### src/rtl/press_classifier_if.sv
// rtl/press_classifier_if.sv - button level in, gesture events out
// Purpose: bundles the debounced button level and the gesture event outputs.
// Signals:
//   button_in    debounced button level, 1 = pressed
//   pressed      1-cycle pulse on each 0->1 edge
//   released     1-cycle pulse on each 1->0 edge
//   short_press  1-cycle pulse, single press with no second press in the gap
//   double_press 1-cycle pulse, second press began within the gap
//   long_press   1-cycle pulse, first press held long enough
//   repeat_press 1-cycle pulse, periodic while long-held
//   long_held    level, high while the long hold is in progress
// Modports: master drives button_in and observes events; slave is the classifier.
interface press_classifier_if;
  logic button_in;
  logic pressed;
  logic released;
  logic short_press;
  logic double_press;
  logic long_press;
  logic repeat_press;
  logic long_held;

  modport master (
    output button_in,
    input  pressed, released, short_press, double_press,
    input  long_press, repeat_press, long_held
  );

  modport slave (
    input  button_in,
    output pressed, released, short_press, double_press,
    output long_press, repeat_press, long_held
  );
endinterface

### src/rtl/press_classifier.sv
// rtl/press_classifier.sv - turns a debounced button level into gesture pulses
// Purpose: edge pulses plus short/double/long/repeat gesture detection, all
// outputs registered.
// Ports:
//   clk    system clock
//   reset  asynchronous active-high reset
//   bus    press_classifier_if.slave (button_in in, event pulses/levels out)
module press_classifier #(
  parameter int LONG_CYCLES   = 50000000,
  parameter int GAP_CYCLES    = 25000000,
  parameter int REPEAT_CYCLES = 10000000,
  parameter int CNT_W         = 26
) (
  input  logic               clk,
  input  logic               reset,
  press_classifier_if.slave  bus
);

  typedef enum logic [2:0] {
    IDLE,
    PRESS1,
    WAIT_GAP,
    PRESS2,
    LONG_HELD
  } state_t;

  localparam logic [CNT_W-1:0] LONG_LAST   = CNT_W'(LONG_CYCLES - 1);
  localparam logic [CNT_W-1:0] GAP_LAST    = CNT_W'(GAP_CYCLES - 1);
  localparam logic [CNT_W-1:0] REPEAT_LAST =
    (REPEAT_CYCLES == 0) ? '0 : CNT_W'(REPEAT_CYCLES - 1);
  localparam logic [CNT_W-1:0] CNT_ONE     = CNT_W'(1);

  state_t           state_q, state_d;
  logic [CNT_W-1:0] cnt_q, cnt_d;
  logic             btn_q;
  logic             rise, fall;

  logic short_d, double_d, long_d, repeat_d;

  logic pressed_q, released_q, short_q, double_q, long_q, repeat_q, held_q;

  assign rise = bus.button_in & ~btn_q;
  assign fall = ~bus.button_in & btn_q;

  // Next-state and gesture decode. The counter restarts on every state change
  // so each state measures time since it was entered.
  always_comb begin
    state_d  = state_q;
    cnt_d    = cnt_q;
    short_d  = 1'b0;
    double_d = 1'b0;
    long_d   = 1'b0;
    repeat_d = 1'b0;
    case (state_q)
      IDLE: begin
        if (rise) begin
          state_d = PRESS1;
          cnt_d   = '0;
        end
      end
      PRESS1: begin
        if (fall) begin
          state_d = WAIT_GAP;
          cnt_d   = '0;
        end else if (cnt_q == LONG_LAST) begin
          long_d  = 1'b1;
          state_d = LONG_HELD;
          cnt_d   = '0;
        end else begin
          cnt_d = cnt_q + CNT_ONE;
        end
      end
      WAIT_GAP: begin
        // A rise on the expiry edge still counts as a double press.
        if (rise) begin
          double_d = 1'b1;
          state_d  = PRESS2;
          cnt_d    = '0;
        end else if (cnt_q == GAP_LAST) begin
          short_d = 1'b1;
          state_d = IDLE;
          cnt_d   = '0;
        end else begin
          cnt_d = cnt_q + CNT_ONE;
        end
      end
      PRESS2: begin
        if (fall) begin
          state_d = IDLE;
          cnt_d   = '0;
        end
      end
      LONG_HELD: begin
        // Release beats a coincident repeat expiry.
        if (fall) begin
          state_d = IDLE;
          cnt_d   = '0;
        end else if (REPEAT_CYCLES != 0) begin
          if (cnt_q == REPEAT_LAST) begin
            repeat_d = 1'b1;
            cnt_d    = '0;
          end else begin
            cnt_d = cnt_q + CNT_ONE;
          end
        end
      end
      default: begin
        state_d = IDLE;
        cnt_d   = '0;
      end
    endcase
  end

  // btn_q resets to 1 so a button held through reset is not seen as a press.
  always_ff @(posedge clk or posedge reset) begin
    if (reset) begin
      state_q    <= IDLE;
      cnt_q      <= '0;
      btn_q      <= 1'b1;
      pressed_q  <= 1'b0;
      released_q <= 1'b0;
      short_q    <= 1'b0;
      double_q   <= 1'b0;
      long_q     <= 1'b0;
      repeat_q   <= 1'b0;
      held_q     <= 1'b0;
    end else begin
      state_q    <= state_d;
      cnt_q      <= cnt_d;
      btn_q      <= bus.button_in;
      pressed_q  <= rise;
      released_q <= fall;
      short_q    <= short_d;
      double_q   <= double_d;
      long_q     <= long_d;
      repeat_q   <= repeat_d;
      held_q     <= (state_d == LONG_HELD);
    end
  end

  assign bus.pressed      = pressed_q;
  assign bus.released     = released_q;
  assign bus.short_press  = short_q;
  assign bus.double_press = double_q;
  assign bus.long_press   = long_q;
  assign bus.repeat_press = repeat_q;
  assign bus.long_held    = held_q;

endmodule

### src/flat_wrapper.sv
// flat-port wrapper written by rule: the top's interface ports become plain ports
module press_classifier_flat 
#(
  parameter int LONG_CYCLES   = 50000000,
  parameter int GAP_CYCLES    = 25000000,
  parameter int REPEAT_CYCLES = 10000000,
  parameter int CNT_W         = 26
)
  (clk, reset, bus_button_in, bus_pressed, bus_released, bus_short_press, bus_double_press, bus_long_press, bus_repeat_press, bus_long_held);
  press_classifier_if bus_i ();
  input  logic clk;
  input  logic reset;
  input wire logic [$bits(bus_i.button_in)-1:0] bus_button_in;
  output wire logic [$bits(bus_i.pressed)-1:0] bus_pressed;
  output wire logic [$bits(bus_i.released)-1:0] bus_released;
  output wire logic [$bits(bus_i.short_press)-1:0] bus_short_press;
  output wire logic [$bits(bus_i.double_press)-1:0] bus_double_press;
  output wire logic [$bits(bus_i.long_press)-1:0] bus_long_press;
  output wire logic [$bits(bus_i.repeat_press)-1:0] bus_repeat_press;
  output wire logic [$bits(bus_i.long_held)-1:0] bus_long_held;
  assign bus_i.button_in = bus_button_in;
  assign bus_pressed = bus_i.pressed;
  assign bus_released = bus_i.released;
  assign bus_short_press = bus_i.short_press;
  assign bus_double_press = bus_i.double_press;
  assign bus_long_press = bus_i.long_press;
  assign bus_repeat_press = bus_i.repeat_press;
  assign bus_long_held = bus_i.long_held;
  press_classifier #(.LONG_CYCLES(LONG_CYCLES), .GAP_CYCLES(GAP_CYCLES), .REPEAT_CYCLES(REPEAT_CYCLES), .CNT_W(CNT_W)) u_core (.clk(clk), .reset(reset), .bus(bus_i));
endmodule
### config.mk
export PLATFORM = ihp-sg13g2
export DESIGN_NAME = press_classifier_flat
export DESIGN_NICKNAME = d
export VERILOG_FILES = /design/src/rtl/press_classifier_if.sv /design/src/rtl/press_classifier.sv /design/src/flat_wrapper.sv
export SDC_FILE = /design/constraint.sdc
export NUM_CORES = 1
export LEC_CHECK = 0
export BUFFER_PORTS_ARGS = -buffer_cell sg13g2_buf_2
export CAP_MARGIN = 10
export CORE_MARGIN = 18
export CORE_UTILIZATION = 60
export CTS_CLUSTER_SIZE = 6
export DETAILED_ROUTE_END_ITERATION = 10
export PLACE_DENSITY_LB_ADDON = 0.12
export SLEW_MARGIN = 20
export SYNTH_ARGS = -nofsm -noshare
export SYNTH_HDL_FRONTEND = slang
export SYNTH_SLANG_ARGS = --single-unit
### constraint.sdc
create_clock -name clk -period 1.6 [get_ports clk]
set_input_delay 0.48 -clock clk [delete_from_list [all_inputs] [get_ports clk]]
set_output_delay 0.48 -clock clk [all_outputs]
set_load 0.05 [all_outputs]
---- After elaboration in Yosys (flattened, before gate mapping) ----
Index checks and enable logic that the tools add are counted.
word-level totals
  register bits ........................... 37
  memories kept ........................... 0
  bits in writable memories ............... 0
  ROM bits ................................ 0
  output and inout bits ................... 7
  latch bits .............................. 0
  logic and storage cells ................. 55
  input port bits ......................... 3
cells by class
  muxes and demuxes ....................... 27
  $lt $le $gt $ge ......................... 0
  shift operators ......................... 0
  reduce and logical (&&, ||, !) cells .... 3
  bitwise logic cells ..................... 4
  $add $sub $neg .......................... 1
  equal/unequal tests ..................... 10
  divide/modulo/power cells ............... 0
  $mul .................................... 0
operators by type and width
  kind                                                               count
  26-bit 2-to-1 mux                                                  8
  26-bit case mux with 5 select lines                                1
  26-bit by 1-bit adder with 26-bit output, second input constant    1
  26-bit by 24-bit == test with 1-bit output, second input constant  1
  26-bit by 25-bit == test with 1-bit output, second input constant  1
  26-bit == test, second input constant                              1
  3-bit 2-to-1 mux                                                   6
  3-bit case mux with 4 select lines                                 1
  1-bit 2-to-1 mux                                                   11
  3-bit by 2-bit == test with 1-bit output, second input constant    2
  3-bit == test, second input constant                               2
  2-bit by 1-bit != test with 1-bit output, second input constant    2
  3-bit by 1-bit == test with 1-bit output, second input constant    1
  3-bit zero test                                                    1
  1-bit bitwise AND                                                  2
  1-bit inverter                                                     2
  2-bit AND reduction                                                1
  2-bit OR reduction                                                 1

---- Logic depth before layout (Yosys ltp) ----
Gate-level depths: netlist of run 1.
  word-level depth ........................ 5
  depth in mapped cells ................... 7

---- Worst setup path before layout of run 1 ----
OpenSTA, ideal clock, no wires.
  path type ............................... input -> register
  start point ............................. in bus_button_in
  end point ............................... reg u_core.cnt_q[23]
  library setup time ...................... 0.122 ns
  cell stages on the path ................. 7
  path buffers ............................ 0
  data arrival time ....................... 1.347 ns
  path slack .............................. 0.132 ns
  data required time ...................... 1.478 ns
  path through ............................ or2_1 -> inv_1 -> nor4_1 -> or2_1 -> a221oi_1 -> nor2b_1 -> nor2_1
on the way
  longest elaborated chain between the ends .. 4
  elaborated cells on any way between the ends .. 10
  classes of those cells .................. eq/ne (2); mux (4); bitwise (3); reduce/logical (1)
ends and longest elaborated chain
  element                                                                            RTL line                 RTL
  start: declaration                                                                 flat_wrapper.sv:13       input wire logic [$bits(bus_i.button_in)-1:0] bus_button_in;
  1-bit inverter *                                                                   press_classifier.sv:43   assign fall = ~bus.button_in & btn_q;
  1-bit bitwise AND *                                                                press_classifier.sv:43
  named net u_core.fall                                                              press_classifier.sv:36   logic rise, fall;
  26-bit 2-to-1 mux (tied with other cells)                                          press_classifier.sv:95   if (fall) begin
  26-bit case mux with 5 select lines / 2-bit AND reduction (equally long branches)  n/a
  end signal: assignment                                                             press_classifier.sv:129  cnt_q <= cnt_d;
  end: declaration                                                                   press_classifier.sv:34   logic [CNT_W-1:0] cnt_q, cnt_d;
The timed path passes the listed nets; every way through them passes the cells marked *.
A chain may end at the register's enable or synchronous reset.

---- Worst setup path in the final report of run 1 ----
  start point ............................. reg u_core.cnt_q[2]
  end point ............................... reg u_core.cnt_q[25]
on the way
  longest elaborated chain between the ends .. 4
  elaborated cells on any way between the ends .. 11
  classes of those cells .................. add/sub (1); eq/ne (3); mux (7)
ends and longest elaborated chain
  element                                                           RTL line                                                                 RTL
  26-bit by 1-bit adder with 26-bit output (tied with other cells)  press_classifier.sv:70, press_classifier.sv:84, press_classifier.sv:103
  26-bit 2-to-1 mux, on equally long branches                       press_classifier.sv:99, press_classifier.sv:65, press_classifier.sv:79
  26-bit 2-to-1 mux, on equally long branches                       press_classifier.sv:95, press_classifier.sv:75, press_classifier.sv:62
  26-bit case mux with 5 select lines *                             press_classifier.sv:54                                                   case (state_q)
Mark *: on every way between the ends. The rest lies on a longest branch, timed or not.

==> results of run 1 <==
-- per-stage QoR --
step                 util  area, sq um
floorplan               -         3710
global placement    0.667         3950
detailed placement  0.667         3950
CTS                 0.693         4100
global route        0.693         4100
finish              0.693         4100
-- final cells by class --
type	instances	area (sq um)	share of cell area
Clock inverter	4	21.8	0.00531
Clock buffer	9	131	0.0319
Inverter	14	76.2	0.0186
Timing Repair Buffer	39	319	0.0779
Multi-Input combinational cell	179	1790	0.436
Sequential cell	36	1760	0.430
-- synth_stat cells (8+ instances only) --
cell type	count	area, sq um
o21ai_1	17	154
xor2_1	11	160
dfrbpq_1	36	1760
nand3_1	13	118
inv_1	14	76.2
nand4_1	14	152
nor3_1	8	72.6
nor4_1	9	98.0
buf_1	8	58.1
xnor2_1	9	131
nand2_1	18	131
nor2_1	31	225
a21oi_1	8	72.6
-- per-layer routing --
layer / track usage / vias up / wire [um]
Metal1: - / 936 / -
Metal2: 0.207 / 872 / 3400
Metal3: 0.118 / 70 / 2810
Metal4: 0.00184 / 2 / 353
Metal5: 0 / - / 25
-- path summary, 6_finish.rpt --
| check | start | end | slack [ps] | depth (start not counted) |
|---|---|---|---|---|
| max in group asynchronous | reset | u_core.cnt_q[16] | 690 | 3 |
| min reg2reg | u_core.cnt_q[5] | u_core.cnt_q[5] | 340 | 2 |
| max | u_core.cnt_q[2] | u_core.cnt_q[25] | 150 | 7 |
| max reg2reg | u_core.cnt_q[2] | u_core.cnt_q[25] | 150 | 7 |
| min in group asynchronous | reset | u_core.cnt_q[22] | 610 | 2 |
| min | u_core.cnt_q[5] | u_core.cnt_q[5] | 340 | 2 |
-- flip-flops by register name (all words and copies together) (netlist names) --
register                 count
u_core.bus.short_press       1
u_core.bus.released          1
u_core.bus.long_press        1
u_core.bus.double_press      1
u_core.state_q               3
u_core.cnt_q                26
u_core.bus.pressed           1
u_core.btn_q                 1
u_core.bus.repeat_press      1
-- cell families (layout without fill, tap and decap cells) --
family / count (synthesis) / after routing
XOR/XNOR: 20 / 20
multiplexers: 1 / 1
AND/OR/NAND/NOR: 123 / 123
flip-flops: 36 / 36
buffers and inverters: 23 / 66
AO/OA/AOI/OAI: 35 / 35
-- power breakdown --
group,switching [uW],internal (uW),total (uW)
Combinational,194,123,316
Sequential,41.8,1300,1340
Clock,209,213,422
-- worst max-delay path, delay by kind of cell, from the launching register on --
family        cells  cell delay (ps)
simple gates      5              830
flops             1              220
xor+xnor          1              160
buf+inv           1              120
==> metrics.md, run 1 <==
| Metric | Value |
|---|---|
| Commonest non-fill, non-tap cell in the layout | `dfrbpq_1` |
| First-pass GRT wire length | `11400 um` |
| Syn_nets | `241` |
| DRC Markers | `0` |
| Post-synthesis simple-gate area fraction | `0.304` |
| Max Buffers Root-to-Sink | `2` |
| Post-cts resize count | `0` |
| Synth Flop Type | `dfrbpq_1` |
| Chip height | `115 um` |
| Final hold vios | `0` |
| Crit-path cells | `nand4_1, nor2_2, buf_1, nand4_1, nor4_1, xor2_1, and2_1` |
| RSZ-0062 raised after global routing | `false` |
| Number of nets in the layout | `282` |
| Hold_ws | `341 ps` |
| Arrival @ worst endpoint | `1550 ps` |
| Row count | `20` |
| Share of cells above drive strength 1 | `0.0890` |
| Dpl ws | `-25.3 ps` |
| TritonCTS clock tree | `done` |
| Initial core utilization | `0.627` |
| Most frequent cells in the layout | `36 x dfrbpq_1, 31 x nor2_1, 27 x buf_1` |
| Mean routed wirelength per cell | `23.4 um` |
| Max-slew violations | `0` |
| Worst hold path type | `register to register` |
| Grt ovf | `0` |
| Final worst slack | `153 ps` |
| Initial antenna violation count | `0` |
| Core area | `5910 sq um` |
| FILL cells | `306` |
| Num ports | `10` |
| Clock transition at path regs | `40 ps` |
| Crit-path max cell delay | `220 ps` |
| Fmax | `691 MHz` |
| Antenna-violating nets left | `0` |
| CP max FO | `7` |
| First-pass DRT Iterations | `4` |
| Post-synthesis xor/xnor area fraction | `0.0782` |
| Min Tclk post-route | `1450 ps` |
| Crit share post-route | `0.904` |
| Tot Pwr | `2080 uW` |
| Critical path capture point type | `register` |
| Die Area | `13100 sq um` |
| Worst skew pair latency | `220 ps` |
| Final WL | `6590 um` |
| Hpwl dp | `5040 um` |
| Horiz. Die Dim | `115 um` |
| Worst path slowest cell | `dfrbpq_1` |
| Largest net degree at the start of global routing | `9` |
| Synth warnings | `1` |
| # hold bufs at CTS | `0` |
| Synthesized area per cell | `15.6 sq um` |
| ANT cells | `0` |
| Post-synthesis compound-gate area fraction | `0.0953` |
| Vias in the first global route | `1866` |
| Max-Cap Viols | `0` |
| Startpoint types | `register` |
| Sequential area share after synthesis | `0.475` |
| Port bufs | `9` |
| Vias | `1880` |
| Total GRT Usage | `0.0791` |
| Instance count of the mapped netlist | `238` |
| Critical path's most frequent cell | `nand4_1` |
| Clock root buffer master | `buf_4` |
| Critical path class | `register to register` |
| Number of DRC markers in iteration 0 | `140` |
| Vias per Instance | `6.69` |
| P per Cell Area | `506 nW/um^2` |
| Leak | `0.127 uW` |
| Number of placed cells counting well taps | `268` |
| Tap cells | `0` |
| #FFs+latches synth | `36` |
| TNS Setup | `0 ps` |
| Final Skew | `6.06 ps` |
| Num CTS Buffers | `9` |
| Setup Fix Bufs, Post-CTS | `0` |
| Syn-to-layout area delta | `10.5%` |
| Finished Layout Cells | `281` |
| Status | `completed` |
| Relative slew slack | `0.885` |
| GP Congestion | `0.538` |
| Finish-stage setup viols | `0` |
| Unique masters post-synth | `30` |
| Worst-Margin Slew | `289 ps` |
| Max-fanout violation count | `0` |
| Critical Path RT | `1700 ps` |
| Largest family of logic cells by synthesized area | `simple AND/OR/NAND/NOR gates` |
| Clk sink count | `36` |
| Largest vdd supply drop | `8.43 mV` |
| Post-synthesis mux area share | `0.00489` |
| Cell Area, Synth | `3710 sq um` |
| H-tree depth | `3` |
No activity file was read; power rests on OpenSTA's default activity.
==> run 2: changes to the inputs <==
- BUFFER_PORTS_ARGS: -buffer_cell sg13g2_buf_2 -> -buffer_cell sg13g2_buf_4
==> metrics.md, run 2 (synthesized netlist as in run 1, its figures left out) <==
| Metric | Value |
|---|---|
| Reg area | `1760 sq um` |
| Startpoint types | `register` |
| Number of DRC markers in iteration 0 | `161` |
| Clock root buffer master | `buf_4` |
| Max-Cap Viols | `0` |
| Worst-Margin Slew | `289 ps` |
| Tot Pwr | `2090 uW` |
| Finished Layout Cells | `282` |
| Largest vdd supply drop | `6.55 mV` |
| Share of cells above drive strength 1 | `0.0957` |
| Relative slew slack | `0.885` |
| Final WL | `6920 um` |
| Vias | `1885` |
| Max Buffers Root-to-Sink | `2` |
| First-pass GRT wire length | `11200 um` |
| Min Tclk post-route | `1510 ps` |
| Core area | `5910 sq um` |
| Tap cells | `0` |
| Die Area | `13100 sq um` |
| WL Metal2 | `3650 um` |
| Max-fanout violation count | `0` |
| Number of nets in the layout | `283` |
| Arrival @ worst endpoint | `1610 ps` |
| Fmax | `661 MHz` |
| GP Congestion | `0.448` |
| Worst skew pair latency | `220 ps` |
| Chip height | `115 um` |
| Commonest non-fill, non-tap cell in the layout | `dfrbpq_1` |
| Grt ovf | `0` |
| DR WL Metal3 | `2760 um` |
| CP max FO | `7` |
| ANT cells | `0` |
| Port bufs | `9` |
| Vias per Instance | `6.68` |
| Mean routed wirelength per cell | `24.5 um` |
| First-pass DRT Iterations | `4` |
| Number of placed cells counting well taps | `268` |
| Hpwl dp | `5350 um` |
| Antenna-violating nets left | `0` |
| Final Skew | `9.70 ps` |
| Initial antenna violation count | `0` |
| P per Cell Area | `501 nW/um^2` |
| DRC Markers | `0` |
| Syn-to-layout area delta | `12.4%` |
| Largest net degree at the start of global routing | `9` |
| Routed Metal4 length | `501 um` |
| Num ports | `10` |
| Row count | `20` |
| Crit share post-route | `0.946` |
| Total GRT Usage | `0.0782` |
| Most frequent cells in the layout | `36 x dfrbpq_1, 31 x nor2_1, 27 x buf_1` |
| Critical path capture point type | `register` |
| Biggest regs | `u_core.cnt_q: 26 flops, u_core.state_q: 3 flops` |
| Max FFs per register | `26` |
| Num CTS Buffers | `9` |
| Clk sink count | `36` |
| Biggest register | `u_core.cnt_q` |
| Initial core utilization | `0.627` |
| Critical path class | `register to register` |
| Status | `completed` |
| TritonCTS clock tree | `done` |
| Leak | `0.128 uW` |
| Multi-input gate area | `1800 sq um` |
| H-tree depth | `3` |
| Critical Path RT | `1700 ps` |
| Vias in the first global route | `1844` |
| Max-slew violations | `0` |
| Worst hold path type | `register to register` |
| Clock transition at path regs | `50 ps` |
| Horiz. Die Dim | `115 um` |
| FILL cells | `283` |
| Final hold vios | `0` |
| Finish-stage setup viols | `0` |
==> run 2: cell types whose count changed in the layout (fill, tap and decap cells not counted), sizes merged <==
cell / before / now
buf: 48 / 49
==> run 2: timing repair <==
item	4_1_cts	5_1_grt
setup endpoints to repair	0	9
hold buffers	0	0
resized for setup	0	1
setup buffers	0	1
hold endpoints to repair	0	0
==> run 2: stage by stage <==
step	cell area, sq um	TNS [ps]	hold slack (ps)	setup WS (ps)	util
6_report	4170	0	335	86.4	0.705
4_1_cts	4150	0	336	38.4	0.702
5_1_grt	4170	-21.3	362	-11.4	0.705
3_3_place_gp	4000	0	307	22.1	0.676
2_1_floorplan	3710	0	289	132	-
3_5_place_dp	4000	-63.5	321	-63.4	0.676
==> run 2: path summary, 6_finish.rpt <==
kind / cells past startpoint / slack (ps) / to / start
worst max-delay path: 6 / 90 / u_core.cnt_q[24] / u_core.cnt_q[8]
worst min-delay path: 2 / 330 / u_core.cnt_q[18] / u_core.cnt_q[18]
worst max register to register: 6 / 90 / u_core.cnt_q[24] / u_core.cnt_q[8]
worst min register to register: 2 / 330 / u_core.cnt_q[18] / u_core.cnt_q[18]
max in group asynchronous: 4 / 650 / u_core.cnt_q[13] / reset
min in group asynchronous: 2 / 600 / u_core.bus.double_press / reset
==> run 2: final cells by class <==
type                            instances  share of cell area
Multi-Input combinational cell        179               0.432
Clock buffer                            9              0.0313
Timing Repair Buffer                   40              0.0905
Sequential cell                        36               0.423
Inverter                               14              0.0183
Clock inverter                          4             0.00522
==> run 2: worst max-delay path, cell delays in order (launching register included) <==
cell      delay (ps)
dfrbpq_1         280
nand4_1          190
nor3_2           130
nand4_1          300
nor4_2           260
a21o_1           180
a21oi_1           60
==> run 2: routing by layer <==
| metal | global-route usage | share of wire | vias up |
|---|---|---|---|
| Metal1 | - | - | 943 |
| Metal2 | 0.213 | 0.53 | 862 |
| Metal3 | 0.109 | 0.40 | 78 |
| Metal4 | 0.00405 | 0.072 | 2 |
| Metal5 | 0 | 0 | - |
==> run 2: power by group <==
part	switching [uW]	internal (uW)
Combinational	196	125
Sequential	42.0	1300
Clock	216	214
Total	454	1630
==> run 3: changes to the inputs <==
- REMOVE_ABC_BUFFERS: unset -> 1
- TNS_END_PERCENT: unset -> 30
==> metrics.md, run 3 (synthesized netlist as in run 1, its figures left out) <==
| Metric | Value |
|---|---|
| Arrival @ worst endpoint | `1620 ps` |
| Syn-to-layout area delta | `11.5%` |
| Chip height | `115 um` |
| Crit share post-route | `0.937` |
| Biggest regs | `u_core.cnt_q: 26 flops, u_core.state_q: 3 flops` |
| Clock root buffer master | `buf_4` |
| FILL cells | `304` |
| DRC Markers | `0` |
| Port bufs | `9` |
| WL Metal2 | `3480 um` |
| Largest net degree at the start of global routing | `9` |
| Horiz. Die Dim | `115 um` |
| Fmax | `667 MHz` |
| First-pass DRT Iterations | `4` |
| Final hold vios | `0` |
| Vias | `1882` |
| Initial core utilization | `0.627` |
| Core area | `5910 sq um` |
| Most frequent cells in the layout | `36 x dfrbpq_1, 31 x nor2_1, 27 x buf_1` |
| Critical path's most frequent cell | `nand4_1` |
| Worst-Margin Slew | `268 ps` |
| Int Pwr | `1630 uW` |
| Critical path capture point type | `register` |
| Hpwl dp | `5030 um` |
| Switching Share | `0.214` |
| Final worst slack | `100 ps` |
| Total GRT Usage | `0.0765` |
| CP max FO | `8` |
| Worst skew pair latency | `230 ps` |
| Share of cells above drive strength 1 | `0.0893` |
| Status | `completed` |
| Worst path top cell family by delay | `simple AND/OR/NAND/NOR gates` |
| Relative slew slack | `0.893` |
| RSZ-0062 raised after global routing | `false` |
| Sequential power share | `0.645` |
| Grt ovf | `0` |
| Number of nets in the layout | `281` |
| Worst hold path type | `register to register` |
| Combinational power share | `0.151` |
| Crit-path cells | `nand4_1, nor2_2, nand4_1, buf_1, nor4_2, a21o_1, a21oi_1` |
| # hold bufs at CTS | `0` |
| First-pass GRT wire length | `11100 um` |
| Clock transition at path regs | `50 ps` |
| Number of DRC markers in iteration 0 | `144` |
| DR WL Metal3 | `2780 um` |
| Min Tclk post-route | `1500 ps` |
| Reg area | `1760 sq um` |
| Biggest register | `u_core.cnt_q` |
| Leak | `0.127 uW` |
| TritonCTS clock tree | `done` |
| Clock Power Share | `0.204` |
| P per Cell Area | `502 nW/um^2` |
| Clk sink count | `36` |
| Finish-stage setup viols | `0` |
| Psw | `446 uW` |
| Die Area | `13100 sq um` |
| GP Congestion | `0.472` |
| Max-Cap Viols | `0` |
| Max FFs per register | `26` |
| Fin util | `0.699` |
| Antenna-violating nets left | `0` |
| Largest vdd supply drop | `3.11 mV` |
| Startpoint types | `register` |
| Num CTS Buffers | `9` |
| Max-slew violations | `0` |
| Number of placed cells counting well taps | `266` |
| TNS Setup | `0 ps` |
| Commonest non-fill, non-tap cell in the layout | `dfrbpq_1` |
| Worst path slowest cell | `nand4_1` |
| H-tree depth | `3` |
| Critical Path RT | `1720 ps` |
| ANT cells | `0` |
| Final WL | `6590 um` |
| Dpl ws | `1.42 ps` |
| Vias per Instance | `6.72` |
| Crit-path max cell delay | `230 ps` |
| Max-fanout violation count | `0` |
| Buffers plus inverters on the worst setup path | `1` |
| Mean routed wirelength per cell | `23.6 um` |
| Routed Metal4 length | `336 um` |
| Num ports | `10` |
| Tap cells | `0` |
| Initial antenna violation count | `0` |
| Row count | `20` |
| Final Skew | `9.69 ps` |
| Finished Layout Cells | `280` |
| Vias in the first global route | `1844` |
| Max Buffers Root-to-Sink | `2` |
| Multi-input gate area | `1800 sq um` |
| Critical path class | `register to register` |
==> run 3: final timing paths <==
kind,to,startpoint,slack (ps),depth (start not counted)
min,u_core.cnt_q[15],u_core.cnt_q[15],350,2
min in group asynchronous,u_core.cnt_q[2],reset,480,2
max,u_core.cnt_q[24],u_core.cnt_q[0],100,7
max reg2reg,u_core.cnt_q[24],u_core.cnt_q[0],100,7
min reg2reg,u_core.cnt_q[15],u_core.cnt_q[15],350,2
max in group asynchronous,u_core.cnt_q[21],reset,660,4
==> run 3: tightest hold or removal path, cell delays in order (launching register included) <==
cell      delay (ps)
dfrbpq_1         210
o21ai_1           50
a21oi_1           50
==> run 3: area by class of cell <==
type	count	area share
Multi-Input combinational cell	179	0.435
Sequential cell	36	0.426
Timing Repair Buffer	38	0.0833
Clock buffer	9	0.0316
Inverter	14	0.0184
Clock inverter	4	0.00526
==> run 3: power groups by stage <==
stage	Sequential (uW)	Clock [uW]	Combinational, uW
2_1_floorplan	1360	0	193
3_5_place_dp	1350	0	313
3_3_place_gp	1350	0	300
6_report	1340	424	314
5_1_grt	1340	471	355
4_1_cts	1340	434	315
==> run 3: per-stage QoR <==
stage	cell area, sq um	power, uW	hold WS (ps)
6_report	4140	2080	346
3_3_place_gp	3970	1650	308
3_5_place_dp	3970	1670	331
2_1_floorplan	3630	1560	290
5_1_grt	4140	2170	373
4_1_cts	4120	2090	346
==> run 3: what timing repair did <==
item	CTS	global route
gates resized for setup	0	1
setup buffers	0	1
endpoints found under the setup margin	0	13
==> run 3: metal layers <==
| metal | vias to the layer above | part of all wire | track usage |
|---|---|---|---|
| Metal5 | - | 0 | 0 |
| Metal2 | 874 | 0.53 | 0.200 |
| Metal1 | 937 | - | - |
| Metal4 | 0 | 0.051 | 0.00110 |
| Metal3 | 71 | 0.42 | 0.115 |
